[config.mk]
export PLATFORM = ihp-sg13g2
export DESIGN_NAME = udp_tx_sched_flat
export DESIGN_NICKNAME = d
export VERILOG_FILES = /design/src/rtl/udp_tx_sched_pkg.sv /design/src/rtl/udp_tx_sched_if.sv /design/src/rtl/udp_tx_sched_arp_pend.sv /design/src/rtl/udp_tx_sched.sv /design/src/flat_wrapper.sv
export SDC_FILE = /design/constraint.sdc
export NUM_CORES = 1
export LEC_CHECK = 0
export BUFFER_PORTS_ARGS = -buffer_cell sg13g2_buf_2
export CORE_AREA = 22 22 187 190
export DETAILED_ROUTE_END_ITERATION = 10
export DIE_AREA = 0 0 209 212
export GPL_ROUTABILITY_DRIVEN = 0
export GPL_TIMING_DRIVEN = 0
export HOLD_SLACK_MARGIN = 0.08
export PLACE_DENSITY_LB_ADDON = 0.2
export SLEW_MARGIN = 20
export SYNTH_ARGS = -nofsm -noshare
export SYNTH_HDL_FRONTEND = slang
export SYNTH_SLANG_ARGS = --single-unit
[constraint.sdc]
create_clock -name s_clk -period 2.55 [get_ports s_clk]
set_clock_uncertainty 0.15 [all_clocks]
set_input_delay 0.1275 -clock s_clk [delete_from_list [all_inputs] [get_ports s_clk]]
set_output_delay 0.1275 -clock s_clk [all_outputs]
set_load 0.01 [all_outputs]
[src/rtl/udp_tx_sched_pkg.sv]
// Shared definitions for the udp_send transmit scheduler: state codes,
// frame-type select codes, address widths and timer sizing.
package udp_tx_sched_pkg;

   localparam int MAC_W = 48;
   localparam int IP_W  = 32;

   typedef enum logic [2:0] {
      SC_IDLE  = 3'd0,
      SC_SETUP = 3'd1,
      SC_GO    = 3'd2,
      SC_WAIT  = 3'd3,
      SC_BUSY  = 3'd4,
      SC_GAP   = 3'd5
   } sc_state_t;

   typedef enum logic {
      SC_SEL_UDP = 1'b0,
      SC_SEL_ARP = 1'b1
   } sc_sel_t;

   // Width of a saturating timer that must reach max(a, b)
   function automatic int tmr_width(input int a, input int b);
      return $clog2((a > b) ? a : b) + 1;
   endfunction

endpackage

[src/rtl/udp_tx_sched_if.sv]
// Launch/status bundle between the scheduler (master) and udp_send (slave).
interface udp_tx_sched_if;
   import udp_tx_sched_pkg::*;

   logic             go;
   logic             arp;
   logic [MAC_W-1:0] dst_mac;
   logic [IP_W-1:0]  dst_ip;
   logic             s_en;

   modport master (output go, arp, dst_mac, dst_ip, input s_en);
   modport slave  (input go, arp, dst_mac, dst_ip, output s_en);
endinterface

[src/rtl/udp_tx_sched_arp_pend.sv]
// One-entry ARP reply request latch. A request arriving while an entry is
// pending (and not being consumed) is dropped and reported with a pulse.
module udp_arp_pend
   import udp_tx_sched_pkg::*;
(
   input  logic             s_clk,
   input  logic             rst_n,
   input  logic             arp_req,
   input  logic [MAC_W-1:0] req_mac,
   input  logic [IP_W-1:0]  req_ip,
   input  logic             clr,
   output logic             pend,
   output logic [MAC_W-1:0] mac,
   output logic [IP_W-1:0]  ip,
   output logic             drop
);

   logic             pend_reg;
   logic [MAC_W-1:0] mac_reg;
   logic [IP_W-1:0]  ip_reg;
   logic             drop_reg;

   // Capture a new request when empty or when the old one is consumed this cycle
   always_ff @(posedge s_clk or negedge rst_n) begin
      if (!rst_n) begin
         pend_reg <= 1'b0;
         mac_reg  <= '0;
         ip_reg   <= '0;
         drop_reg <= 1'b0;
      end else begin
         drop_reg <= arp_req && pend_reg && !clr;
         if (arp_req && (!pend_reg || clr)) begin
            pend_reg <= 1'b1;
            mac_reg  <= req_mac;
            ip_reg   <= req_ip;
         end else if (clr) begin
            pend_reg <= 1'b0;
         end
      end
   end

   assign pend = pend_reg;
   assign mac  = mac_reg;
   assign ip   = ip_reg;
   assign drop = drop_reg;

endmodule

[src/rtl/udp_tx_sched.sv]
// Transmit scheduler in front of udp_send: alternates between pending ARP
// replies and ready UDP frames, sequences go/arp setup timing, watches s_en
// for frame start/end and holds off the next launch for the inter-frame gap.
module udp_tx_sched
   import udp_tx_sched_pkg::*;
#(
   parameter int FRAME_NIBBLES = 36,
   parameter int GAP_CLKS      = 24,
   parameter int START_TO      = 64,
   parameter int LVL_W         = 11
) (
   input  logic             s_clk,
   input  logic             rst_n,
   input  logic             arp_req,
   input  logic [MAC_W-1:0] arp_req_mac,
   input  logic [IP_W-1:0]  arp_req_ip,
   input  logic             udp_en,
   input  logic [LVL_W-1:0] fifo_level,
   input  logic [MAC_W-1:0] cfg_dst_mac,
   input  logic [IP_W-1:0]  cfg_dst_ip,
   udp_tx_sched_if.master   tx,
   output logic             busy,
   output logic             frame_done,
   output logic             arp_drop,
   output logic             start_err
);

   localparam int               TMR_W      = tmr_width(START_TO, GAP_CLKS);
   localparam logic [TMR_W-1:0] START_LAST = TMR_W'(START_TO - 1);
   localparam logic [TMR_W-1:0] GAP_LAST   = TMR_W'(GAP_CLKS - 1);
   localparam logic [TMR_W-1:0] TMR_MAX    = '1;
   localparam logic [LVL_W-1:0] FRAME_LVL  = LVL_W'(FRAME_NIBBLES);

   sc_state_t        state_reg, state_next;
   sc_sel_t          last_sel_reg, last_sel_next;
   logic [TMR_W-1:0] timer_reg, timer_next, timer_sat;
   logic             udp_rdy_reg;
   logic             go_next, arp_next, frame_done_next, start_err_next;
   logic [MAC_W-1:0] mac_next;
   logic [IP_W-1:0]  ip_next;

   logic             arp_pend, pend_clr, sel_arp, any_rdy;
   logic [MAC_W-1:0] pend_mac;
   logic [IP_W-1:0]  pend_ip;

   udp_arp_pend u_arp_pend (
      .s_clk   (s_clk),
      .rst_n   (rst_n),
      .arp_req (arp_req),
      .req_mac (arp_req_mac),
      .req_ip  (arp_req_ip),
      .clr     (pend_clr),
      .pend    (arp_pend),
      .mac     (pend_mac),
      .ip      (pend_ip),
      .drop    (arp_drop)
   );

   // When both sources are ready, pick the one not served last
   assign any_rdy   = arp_pend || udp_rdy_reg;
   assign sel_arp   = (arp_pend && udp_rdy_reg) ? (last_sel_reg == SC_SEL_UDP) : arp_pend;
   assign timer_sat = (timer_reg == TMR_MAX) ? timer_reg : timer_reg + 1'b1;

   // Next-state and registered-output decode
   always_comb begin
      state_next      = state_reg;
      last_sel_next   = last_sel_reg;
      timer_next      = timer_reg;
      go_next         = 1'b0;
      arp_next        = tx.arp;
      mac_next        = tx.dst_mac;
      ip_next         = tx.dst_ip;
      frame_done_next = 1'b0;
      start_err_next  = 1'b0;
      pend_clr        = 1'b0;
      case (state_reg)
         SC_IDLE: begin
            timer_next = '0;
            arp_next   = 1'b0;
            if (any_rdy) begin
               state_next    = SC_SETUP;
               arp_next      = sel_arp;
               mac_next      = sel_arp ? pend_mac : cfg_dst_mac;
               ip_next       = sel_arp ? pend_ip  : cfg_dst_ip;
               last_sel_next = sel_arp ? SC_SEL_ARP : SC_SEL_UDP;
               pend_clr      = sel_arp;
            end
         end
         SC_SETUP: begin
            state_next = SC_GO;
            go_next    = 1'b1;
            timer_next = '0;
         end
         SC_GO: begin
            // Timer is 0 in the go cycle, so it counts cycles since go
            state_next = SC_WAIT;
            arp_next   = 1'b0;
            timer_next = timer_sat;
         end
         SC_WAIT: begin
            if (tx.s_en) begin
               state_next = SC_BUSY;
            end else if (timer_reg == START_LAST) begin
               state_next     = SC_GAP;
               start_err_next = 1'b1;
               timer_next     = '0;
            end else begin
               timer_next = timer_sat;
            end
         end
         SC_BUSY: begin
            if (!tx.s_en) begin
               state_next      = SC_GAP;
               frame_done_next = 1'b1;
               timer_next      = '0;
            end
         end
         SC_GAP: begin
            if (timer_reg == GAP_LAST) begin
               state_next = SC_IDLE;
               timer_next = '0;
            end else begin
               timer_next = timer_sat;
            end
         end
         default: begin
            state_next = SC_IDLE;
            timer_next = '0;
         end
      endcase
   end

   // State, timer, readiness sample and output registers
   always_ff @(posedge s_clk or negedge rst_n) begin
      if (!rst_n) begin
         state_reg    <= SC_IDLE;
         last_sel_reg <= SC_SEL_UDP;
         timer_reg    <= '0;
         udp_rdy_reg  <= 1'b0;
         tx.go        <= 1'b0;
         tx.arp       <= 1'b0;
         tx.dst_mac   <= '0;
         tx.dst_ip    <= '0;
         busy         <= 1'b0;
         frame_done   <= 1'b0;
         start_err    <= 1'b0;
      end else begin
         state_reg    <= state_next;
         last_sel_reg <= last_sel_next;
         timer_reg    <= timer_next;
         udp_rdy_reg  <= udp_en && (fifo_level >= FRAME_LVL);
         tx.go        <= go_next;
         tx.arp       <= arp_next;
         tx.dst_mac   <= mac_next;
         tx.dst_ip    <= ip_next;
         busy         <= (state_next != SC_IDLE);
         frame_done   <= frame_done_next;
         start_err    <= start_err_next;
      end
   end

endmodule
[src/flat_wrapper.sv]
// flat-port wrapper written by rule: the top's interface ports become plain ports
module udp_tx_sched_flat import udp_tx_sched_pkg::*;
#(
   parameter int FRAME_NIBBLES = 36,
   parameter int GAP_CLKS      = 24,
   parameter int START_TO      = 64,
   parameter int LVL_W         = 11
)
  (s_clk, rst_n, arp_req, arp_req_mac, arp_req_ip, udp_en, fifo_level, cfg_dst_mac, cfg_dst_ip, busy, frame_done, arp_drop, start_err, tx_go, tx_arp, tx_dst_mac, tx_dst_ip, tx_s_en);
  udp_tx_sched_if tx_i ();
  input  logic s_clk;
  input  logic rst_n;
  input  logic arp_req;
  input  logic [MAC_W-1:0] arp_req_mac;
  input  logic [IP_W-1:0] arp_req_ip;
  input  logic udp_en;
  input  logic [LVL_W-1:0] fifo_level;
  input  logic [MAC_W-1:0] cfg_dst_mac;
  input  logic [IP_W-1:0] cfg_dst_ip;
  output logic busy;
  output logic frame_done;
  output logic arp_drop;
  output logic start_err;
  output wire logic [$bits(tx_i.go)-1:0] tx_go;
  output wire logic [$bits(tx_i.arp)-1:0] tx_arp;
  output wire logic [$bits(tx_i.dst_mac)-1:0] tx_dst_mac;
  output wire logic [$bits(tx_i.dst_ip)-1:0] tx_dst_ip;
  input wire logic [$bits(tx_i.s_en)-1:0] tx_s_en;
  assign tx_go = tx_i.go;
  assign tx_arp = tx_i.arp;
  assign tx_dst_mac = tx_i.dst_mac;
  assign tx_dst_ip = tx_i.dst_ip;
  assign tx_i.s_en = tx_s_en;
  udp_tx_sched #(.FRAME_NIBBLES(FRAME_NIBBLES), .GAP_CLKS(GAP_CLKS), .START_TO(START_TO), .LVL_W(LVL_W)) u_core (.s_clk(s_clk), .rst_n(rst_n), .arp_req(arp_req), .arp_req_mac(arp_req_mac), .arp_req_ip(arp_req_ip), .udp_en(udp_en), .fifo_level(fifo_level), .cfg_dst_mac(cfg_dst_mac), .cfg_dst_ip(cfg_dst_ip), .tx(tx_i), .busy(busy), .frame_done(frame_done), .arp_drop(arp_drop), .start_err(start_err));
endmodule
==> impl_metrics.py, run 1 <==
metrics = {
    "setup_path": {
        "start_kind": "register",
        "cp-end-kind": "register",
        "cp.arrival_ns": 1.91,
        "crit_fanout": 8,
        "r2r-start": "u_core.last_sel_reg$_DFFE_PN0P_",
        "cp.required_ns": 2.65,
        "path_class": "register to register",
        "crit_start": "u_core.last_sel_reg$_DFFE_PN0P_",
    },
    "finish": {
        "area_growth_pct": 47.7,
        "final_cells": 1092,
        "num_antenna_cells": 0,
        "final_util": 0.794,
        "mostFrequentLayoutCell": "buf_2",
        "layout_common_cells": "buf_2, mux2_1, dfrbpq_1, dlygate4sd3_1, buf_1",
        "drive_gt1_frac": 0.310,
        "final_nets": 1257,
        "final_area_sq_mm": 0.0218,
        "n_fill_cell": 897,
    },
    "global_routing": {
        "grt_busiest_layer": "Metal2",
        "grt.overflow.total": 0,
        "use_metal2": 0.305,
        "grtUsagemetal3": 0.169,
        "grtUsageTotal": 0.116,
        "grt_max_degree": 17,
        "antenna_found_initial": 0,
        "grt_pass1_vias": 7127,
        "grt_pass1_wl_mm": 57.5,
        "grtUsagemetal4": 0.00490,
    },
    "sta": {
        "setup_viol_count_final": 0,
        "hold_viol_final": 0,
        "max_freq_mhz": 553,
        "layout_setup_ws_ns": 0.740,
        "fin_crit_sh": 0.710,
        "tns_ns": 0,
        "tightestPinTransition_ns": 0.301,
        "relSlewSlack": 0.880,
        "drv_slew": 0,
        "rsz0062_at_grt": "false",
        "period_needed_ns": 1.81,
        "drv_fanout": 1,
        "finalHoldWorstSlack_ns": 0.150,
    },
    "cts": {
        "root_buffer": "buf_8",
        "clk_pin_slew_ns": 0.03,
        "cts_tree": "built",
        "cts_buffers": 49,
        "post-cts-setup-buffer-count": 0,
        "clock_sinks": 179,
        "clk_latency_ns": 0.37,
        "clockBufferDepth": 3,
        "h-tree-depth": 5,
    },
    "synth": {
        "syn-num-nets": 724,
        "syn_avg_cell_area_sq_um": 26.9,
        "synth_seq_cells": 179,
        "synth_cells": 548,
        "yosysUniqueCellTypes": 26,
        "yosysTopAreaCellShare": 0.596,
        "ys_warn_count": 1,
        "synth-seq-area-share": 0.596,
        "ys_top_cells_by_area": "dfrbpq_1, mux2_1, buf_16, buf_4, o21ai_1",
        "syn_area_sq_mm": 0.0147,
        "synth.largest_area_cell": "dfrbpq_1",
    },
    "placement": {
        "port-buffer-count": 258,
        "placed_area_sq_mm": 0.0175,
        "hpwlAfterDp_mm": 26.0,
        "pre_cts_ws_ns": 0.714,
        "dp.cells": 866,
    },
    "job": {
        "drv_cap": 0,
    },
    "die": {
        "taps": 0,
        "core_region_area_sq_mm": 0.0274,
        "row_count": 44,
        "die_h_um": 212,
        "die_w_um": 209,
        "die_area_sq_mm": 0.0443,
        "io_pins": 262,
        "start_util": 0.538,
    },
    "drt": {
        "dr.pass1.iters": 4,
        "via_per_inst": 6.08,
        "drtIter0Drc": 344,
        "wl_per_cell_um": 35.8,
        "drt_drc_violations_left": 0,
        "routed_wirelength_mm": 39.1,
        "drt.antenna.violating_nets": 0,
        "num_vias": 6641,
    },
    "worst_hold_path": {
        "hp-class": "register to register",
        "worstHoldStart": "u_core.last_sel_reg$_DFFE_PN0P_",
    },
    "power": {
        "cellPowerDensity_mw_per_mm2": 317,
        "cellLeakagePower_nw": 595,
        "p_total_mw": 6.90,
        "ir_drop_mv": 5.50,
    },
    "status": {
        "status": "finished with violations",
        "failed_checks": "fanout limit",
    },
}
-- synth_stat cells --
cell      instances
dfrbpq_1        179
and2_1           10
nand2_1           4
nand2_2           1
nor3_1            8
and3_1            4
mux2_1          240
buf_2            11
inv_1             4
buf_4             9
o21ai_1          12
a22oi_1           4
or2_1             2
nand4_1           2
nand2b_1          5
nor2_1            6
nor4_1            2
or3_1             1
a221oi_1          1
nor2b_1           5
nand3_1           7
a21oi_1           8
a21o_1            4
buf_16           10
buf_1             7
nand3b_1          2
-- kinds of logic after synthesis --
family | count (synthesis) | share of synthesized area
muxes | 240 | 0.296
buffers and inverters | 41 | 0.0514
and+or+nand+nor | 59 | 0.0375
AOI/OAI and AO/OA | 29 | 0.0197
DFF | 179 | 0.596
-- final cells by class --
cell class | count | area (sq um) | area share
clock inverter | 13 | 70.8 | 0.00325
clock buffer | 49 | 1500 | 0.0692
sequential | 179 | 8770 | 0.403
multi-input combinational | 328 | 5200 | 0.239
timing repair buffer | 482 | 5450 | 0.251
buffer | 37 | 735 | 0.0338
inverter | 4 | 21.8 | 0.00100
-- layer usage --
| layer | wire, um | vias to the layer above |
|---|---|---|
| Metal1 | - | 3197 |
| Metal3 | 16000 | 193 |
| Metal5 | 0 | - |
| Metal4 | 1350 | 0 |
| Metal2 | 21800 | 3251 |
-- final timing paths --
path                                                     endpoint  slack (ns)  cells past startpoint
worst max-delay path              u_core.tx.dst_ip[1]$_DFFE_PN0P_        0.74                      8
worst min-delay path              u_core.last_sel_reg$_DFFE_PN0P_        0.15                      2
worst max register to register    u_core.tx.dst_ip[1]$_DFFE_PN0P_        0.74                      8
worst min register to register    u_core.last_sel_reg$_DFFE_PN0P_        0.15                      2
max in group asynchronous       u_core.tx.dst_mac[39]$_DFFE_PN0P_        1.70                      4
min in group asynchronous         u_core.timer_reg[6]$_DFFE_PN0P_        0.19                      3
-- timing repair --
item / 4_1_cts / 5_1_grt
hold endpoints to repair: 171 / 0
hold buffers: 164 / 0
resized for setup: 0 / 0
setup endpoints to repair: 0 / 0
-- critical path: stages (launching register included) --
cell and delay [ns]:
dfrbpq_1 0.19, and2_1 0.12, nand2b_1 0.08, buf_2 0.10, buf_1 0.25, buf_2 0.17
buf_1 0.24, mux2_1 0.26, mux2_1 0.14
-- power breakdown --
| group | switching [mW] | internal, mW |
|---|---|---|
| logic | 0.103 | 0.210 |
| registers | 0.000348 | 3.78 |
| clock network | 0.930 | 1.88 |
No activity file was read; power rests on OpenSTA's default activity.
==> inputs of run 2 (changes only) <==
--- a/config.mk
+++ b/config.mk
@@ -5,10 +5,11 @@
 export SDC_FILE = /design/constraint.sdc
 export NUM_CORES = 1
 export LEC_CHECK = 0
+export ABC_AREA = 1
 export BUFFER_PORTS_ARGS = -buffer_cell sg13g2_buf_2
-export CORE_AREA = 22 22 187 190
+export CORE_AREA = 22 22 191 194
 export DETAILED_ROUTE_END_ITERATION = 10
-export DIE_AREA = 0 0 209 212
+export DIE_AREA = 0 0 213 216
 export GPL_ROUTABILITY_DRIVEN = 0
 export GPL_TIMING_DRIVEN = 0
 export HOLD_SLACK_MARGIN = 0.08
==> constraint.sdc (replaced) <==
create_clock -name s_clk -period 1.8 [get_ports s_clk]
set_clock_uncertainty 0.15 [all_clocks]
set_input_delay 0.09 -clock s_clk [delete_from_list [all_inputs] [get_ports s_clk]]
set_output_delay 0.09 -clock s_clk [all_outputs]
set_load 0.01 [all_outputs]
==> run 2 against run 1 <==
  * Sequential power increased by 130%
  * The flow still finishes with violations (fanout limit)
  * Die area up 3.8%
  * Setup slack lost 0.61 ns
  * Wire length increased by 14%
==> impl_metrics.py, run 2 <==
metrics = {
    "global_routing": {
        "grt_pass1_vias": 8730,
        "grt_pass1_wl_mm": 65.7,
        "grt.overflow.total": 0,
        "grt_max_degree": 17,
        "antenna_found_initial": 0,
        "grtUsageTotal": 0.127,
    },
    "sta": {
        "hold_viol_final": 0,
        "rsz0062_at_grt": "false",
        "drv_fanout": 1,
        "relSlewSlack": 0.884,
        "layout_setup_ws_ns": 0.132,
        "drv_slew": 0,
        "setup_viol_count_final": 0,
        "tightestPinTransition_ns": 0.291,
        "fin_crit_sh": 0.927,
        "max_freq_mhz": 600,
        "period_needed_ns": 1.67,
    },
    "status": {
        "status": "finished with violations",
        "failed_checks": "fanout limit",
    },
    "power": {
        "cellPowerDensity_mw_per_mm2": 832,
        "p_total_mw": 18.3,
        "netSwitchingPower_mw": 5.22,
        "ir_drop_mv": 10.6,
        "pwr-share-comb": 0.308,
        "intPower_mw": 13.1,
        "cellLeakagePower_nw": 645,
        "sequentialPowerShare": 0.475,
        "netSwitchingFraction": 0.286,
        "pwr-share-clk": 0.217,
    },
    "finish": {
        "drive_gt1_frac": 0.246,
        "final_nets": 1636,
        "final_area_sq_mm": 0.0220,
        "mostFrequentLayoutCell": "buf_2",
        "layout_common_cells": "buf_2, nand2_1, inv_1, dfrbpq_1, dlygate4sd3_1",
        "n_fill_cell": 1113,
        "multi_input_area_sq_mm": 0.00419,
        "area_growth_pct": 51.0,
        "final_util": 0.767,
        "regArea_sq_mm": 0.00877,
        "num_antenna_cells": 0,
    },
    "setup_path": {
        "critical_path.top_delay_family": "buffers and inverters",
        "critPathBufInv": 6,
        "path_common_cell": "buf_2",
        "cp-end-kind": "register",
        "cp.depth": 10,
        "path_class": "register to register",
        "cpPeakStageDelay_ns": 0.20,
        "path_cells": "inv_2 -> nand2_2 -> nor3_2 -> inv_4 -> buf_4 -> buf_2 -> buf_2 -> buf_1 -> a21oi_1 -> a22oi_1",
        "r2r-start": "u_core.state_reg[2]$_DFF_PN0_",
        "cp.required_ns": 1.89,
        "crit_slowest_cell": "dfrbpq_1",
        "r2r_cells": 10,
        "crit_fanout": 8,
        "start_kind": "register",
        "crit_start": "u_core.state_reg[2]$_DFF_PN0_",
        "cp.arrival_ns": 1.76,
    },
    "cts": {
        "cts_tree": "built",
        "clock_sinks": 179,
        "root_buffer": "buf_8",
        "cts_buffers": 49,
        "clk_pin_slew_ns": 0.03,
        "clockBufferDepth": 3,
        "h-tree-depth": 5,
        "clk_latency_ns": 0.38,
    },
    "synth": {
        "yosysTopAreaCellShare": 0.603,
        "yosysMostFrequentCell": "nand2_1",
        "synth_cells": 893,
        "ys_top_cells_by_area": "dfrbpq_1, nand2_1, inv_1, a22oi_1, o21ai_1",
        "synth.largest_area_cell": "dfrbpq_1",
        "syn_avg_cell_area_sq_um": 16.3,
        "syn_area_sq_mm": 0.0146,
        "yosysUniqueCellTypes": 24,
        "syn-num-nets": 1069,
        "ys_warn_count": 1,
        "synth-seq-area-share": 0.603,
        "synthFlopType": "dfrbpq_1",
        "synthTopCellsByCount": "nand2_1, dfrbpq_1, inv_1, o21ai_1, a21oi_1",
        "synth_seq_cells": 179,
    },
    "die": {
        "die_h_um": 216,
        "start_util": 0.508,
        "taps": 0,
        "core_region_area_sq_mm": 0.0287,
        "io_pins": 262,
        "die_w_um": 213,
        "die_area_sq_mm": 0.0460,
        "row_count": 45,
    },
    "placement": {
        "placed_area_sq_mm": 0.0175,
        "hpwlAfterDp_mm": 29.8,
        "pre_cts_ws_ns": -0.818,
        "port-buffer-count": 259,
    },
    "worst_hold_path": {
        "hp-class": "primary input to register",
        "worstHoldStart": "arp_req",
        "hold_depth": 4,
    },
    "drt": {
        "via_per_inst": 5.89,
        "wl_metal3_mm": 18.1,
        "metal4WireLength_mm": 3.12,
        "drt.antenna.violating_nets": 0,
        "top_layer_used": "Metal5",
        "drtIter0Drc": 612,
        "num_vias": 8658,
        "wl_metal2_mm": 23.2,
        "dr.pass1.iters": 5,
        "wl_per_cell_um": 30.2,
        "drt_drc_violations_left": 0,
        "routed_wirelength_mm": 44.5,
    },
    "job": {
        "drv_cap": 0,
    },
}
[run 2: cell count changes after synthesis, sizes merged, moves of 4 or more]
| cell | previous run | this run |
|---|---|---|
| mux2 | 240 | 0 |
| o21ai | 12 | 89 |
| inv | 4 | 178 |
| nor2 | 6 | 15 |
| nand3 | 7 | 3 |
| and3 | 4 | 0 |
| and2 | 10 | 1 |
| nand2 | 5 | 192 |
| buf | 37 | 54 |
| a21oi | 8 | 84 |
| a22oi | 4 | 80 |
| a21o | 4 | 0 |
[run 2: path summary, 6_finish.rpt]
path / end / slack (ns)
worst max-delay path: u_core.tx.dst_ip[28]$_DFFE_PN0P_ / 0.13
worst min register to register: u_core.u_arp_pend.mac[28]$_DFFE_PN0P_ / 0.14
min in group asynchronous: u_core.u_arp_pend.mac[43]$_DFFE_PN0P_ / 0.35
max in group asynchronous: u_core.u_arp_pend.mac[20]$_DFFE_PN0P_ / 0.43
worst min-delay path: u_core.u_arp_pend.drop$_DFF_PN0_ / 0.11
worst max register to register: u_core.tx.dst_ip[28]$_DFFE_PN0P_ / 0.13
[run 2: area by class of cell]
| cell class | count | area share |
|---|---|---|
| buffer | 54 | 0.0288 |
| clock buffer | 49 | 0.0685 |
| clock inverter | 13 | 0.00322 |
| inverter | 178 | 0.0446 |
| multi-input combinational | 482 | 0.191 |
| sequential | 179 | 0.399 |
| timing repair buffer | 516 | 0.265 |
[run 2: through the flow]
| stage | TNS (ns) | std cells | hold WS, ns |
|---|---|---|---|
| finish | 0 | 1471 | 0.113 |
| global route | 0 | 1471 | 0.0973 |
| CTS | 0 | 1466 | 0.0868 |
| detailed placement | -51.28 | 1237 | 0.0991 |
| global placement | -148.29 | 1152 | 0.0886 |
| floorplan | 0 | 893 | 0.00444 |
[run 2: kinds of logic after synthesis]
kind of cell,synth area share
compound gates,0.168
buf+inv,0.110
simple gates,0.118
flops,0.603
xor+xnor,0.00200
[run 2: layer usage]
layer / vias to the layer above / track usage
Metal5: - / 0
Metal4: 2 / 0.0144
Metal3: 369 / 0.180
Metal2: 4123 / 0.333
Metal1: 4164 / -
[run 2: power by group through the flow]
stage	combinational, mW	clock (mW)	sequential [mW]
finish	5.63	3.98	8.68
global route	6.20	4.16	8.79
CTS	5.36	3.96	8.63
detailed placement	5.02	0	8.65
global placement	4.57	0	8.64
floorplan	2.69	0	8.69
[run 2: what timing repair did]
| action | CTS | global route |
|---|---|---|
| gates resized for setup | 20 | 5 |
| setup endpoints to repair | 111 | 93 |
| pin swaps | 0 | 1 |
| endpoints found under the hold margin | 178 | 0 |
| hold buffers | 167 | 0 |
| setup buffers | 0 | 5 |
[run 2: worst reg2reg max path: cells and delay by family, from the launching register on]
kind / cells / stage delay, ns
compound gates: 2 / 0.21
buf+inv: 6 / 0.73
flops: 1 / 0.20
simple gates: 2 / 0.25
==> inputs of run 3 (changes only) <==
--- a/config.mk
+++ b/config.mk
@@ -13,6 +13,7 @@
 export GPL_ROUTABILITY_DRIVEN = 0
 export GPL_TIMING_DRIVEN = 0
 export HOLD_SLACK_MARGIN = 0.08
+export MAX_ROUTING_LAYER = Metal4
 export PLACE_DENSITY_LB_ADDON = 0.2
 export SLEW_MARGIN = 20
 export SYNTH_ARGS = -nofsm -noshare
==> run 3 against run 2 <==
  * The run still ends with fanout limit unresolved
  * Sequential share of layout area unchanged
  * First-iteration DRC count is 6.9% lower
  * Sequential cell count unchanged
  * Maximum frequency is 0.18% lower
  * Die area stayed put
  * Utilization did not move
==> impl_metrics.py, run 3 (synthesis results as in run 2) <==
metrics = {
    "cts": {
        "cts_tree": "built",
        "root_buffer": "buf_8",
        "clock_sinks": 179,
        "h-tree-depth": 5,
        "cts_buffers": 49,
        "clk_pin_slew_ns": 0.03,
        "clk_latency_ns": 0.37,
        "clockBufferDepth": 3,
    },
    "drt": {
        "wl_per_cell_um": 30.2,
        "drtIter0Drc": 570,
        "routed_wirelength_mm": 44.4,
        "drt.antenna.violating_nets": 0,
        "drt_drc_violations_left": 0,
        "via_per_inst": 5.89,
        "dr.pass1.iters": 4,
        "num_vias": 8662,
    },
    "global_routing": {
        "grt_pass1_wl_mm": 65.9,
        "grt_max_degree": 17,
        "grtUsageTotal": 0.176,
        "antenna_found_initial": 0,
        "grt.overflow.total": 0,
        "grt_pass1_vias": 8817,
    },
    "sta": {
        "rsz0062_at_grt": "false",
        "hold_viol_final": 0,
        "relSlewSlack": 0.888,
        "drv_fanout": 1,
        "drv_slew": 0,
        "tightestPinTransition_ns": 0.282,
        "setup_viol_count_final": 0,
        "period_needed_ns": 1.67,
        "max_freq_mhz": 598,
        "fin_crit_sh": 0.928,
    },
    "finish": {
        "n_fill_cell": 1113,
        "multi_input_area_sq_mm": 0.00419,
        "drive_gt1_frac": 0.246,
        "mostFrequentLayoutCell": "buf_2",
        "final_area_sq_mm": 0.0220,
        "layout_common_cells": "buf_2, nand2_1, inv_1, dfrbpq_1, dlygate4sd3_1",
        "final_nets": 1636,
        "final_cells": 1471,
        "final_util": 0.767,
        "num_antenna_cells": 0,
        "regArea_sq_mm": 0.00877,
        "area_growth_pct": 51.0,
    },
    "setup_path": {
        "crit_fanout": 8,
        "path_cells": "nand2_1 -> nand2_1 -> buf_4 -> buf_8 -> inv_2 -> buf_8 -> nand2_2 -> nand2_2 -> nand2_2 -> buf_8 -> buf_8 -> buf_16 -> buf_8 -> buf_2 -> o21ai_1",
        "crit_slowest_cell": "dfrbpq_1",
        "critical_path.top_delay_family": "buffers and inverters",
        "critPathBufInv": 9,
        "cpPeakStageDelay_ns": 0.18,
        "cp.required_ns": 1.88,
        "cp.arrival_ns": 1.75,
        "start_kind": "register",
        "path_class": "register to register",
        "cp-end-kind": "register",
        "path_common_cell": "buf_8",
        "r2r_slack_ns": 0.13,
    },
    "die": {
        "start_util": 0.508,
        "row_count": 45,
        "die_area_sq_mm": 0.0460,
        "io_pins": 262,
        "taps": 0,
        "core_region_area_sq_mm": 0.0287,
        "die_h_um": 216,
        "die_w_um": 213,
    },
    "placement": {
        "dp.cells": 1237,
        "port-buffer-count": 259,
        "placed_area_sq_mm": 0.0175,
        "hpwlAfterDp_mm": 29.8,
    },
    "status": {
        "failed_checks": "fanout limit",
        "status": "finished with violations",
    },
    "power": {
        "cellLeakagePower_nw": 645,
        "cellPowerDensity_mw_per_mm2": 833,
        "ir_drop_mv": 10.6,
    },
    "worst_hold_path": {
        "hp-class": "primary input to register",
    },
    "job": {
        "drv_cap": 0,
    },
}
run 3: final timing paths:
check / start / endpoint / cells past startpoint
max in group asynchronous: rst_n / u_core.busy$_DFF_PN0_ / 6
worst max-delay path: u_core.last_sel_reg$_DFFE_PN0P_ / u_core.u_arp_pend.ip[15]$_DFFE_PN0P_ / 15
min in group asynchronous: rst_n / u_core.u_arp_pend.mac[43]$_DFFE_PN0P_ / 3
worst min register to register: u_core.u_arp_pend.mac[28]$_DFFE_PN0P_ / u_core.u_arp_pend.mac[28]$_DFFE_PN0P_ / 2
worst min-delay path: arp_req / u_core.u_arp_pend.drop$_DFF_PN0_ / 4
worst max register to register: u_core.last_sel_reg$_DFFE_PN0P_ / u_core.u_arp_pend.ip[15]$_DFFE_PN0P_ / 15
run 3: stage by stage:
step           total power, mW  worst slack (ns)  hold WS (ns)  setup TNS (ns)
2_1_floorplan             11.4             0.618       0.00444               0
3_3_place_gp              13.2            -0.890        0.0886         -148.29
3_5_place_dp              13.7            -0.818        0.0991          -51.28
4_1_cts                   17.9           0.00431        0.0868               0
5_1_grt                   19.2           0.00696        0.0995               0
6_report                  18.3             0.129         0.113               0
run 3: worst reg2reg max path: stages (launching register included):
cell	delay [ns]
dfrbpq_1	0.18
nand2_1	0.04
nand2_1	0.05
buf_4	0.09
buf_8	0.10
inv_2	0.05
buf_8	0.08
nand2_2	0.07
nand2_2	0.06
nand2_2	0.05
buf_8	0.10
buf_8	0.09
buf_16	0.09
buf_8	0.08
buf_2	0.12
o21ai_1	0.13
run 3: layer usage:
| layer | global-route usage | vias to the layer above | wire length (um) |
|---|---|---|---|
| Metal1 | - | 4169 | - |
| Metal2 | 0.333 | 4115 | 23100 |
| Metal3 | 0.180 | 378 | 18200 |
| Metal4 | 0.0142 | 0 | 3100 |
| Metal5 | - | - | 0 |
run 3: layout make-up:
cell class / count / share of cell area
Buffer: 54 / 0.0288
Clock buffer: 49 / 0.0685
Clock inverter: 13 / 0.00322
Inverter: 178 / 0.0446
Multi-Input combinational cell: 482 / 0.191
Sequential cell: 179 / 0.399
Timing Repair Buffer: 516 / 0.265
run 3: where the power goes:
group	total (mW)	switching, mW	internal [mW]
sequential	8.67	0.657	8.02
clock	3.98	1.32	2.66
combinational	5.64	3.26	2.38
total	18.3	5.23	13.1
run 3: repair_timing:
action / 4_1_cts / 5_1_grt
hold buffers: 167 / 0
setup endpoints to repair: 111 / 89
gates resized for setup: 20 / 5
endpoints found under the hold margin: 178 / 0
setup buffers: 0 / 5
pin swaps: 0 / 1
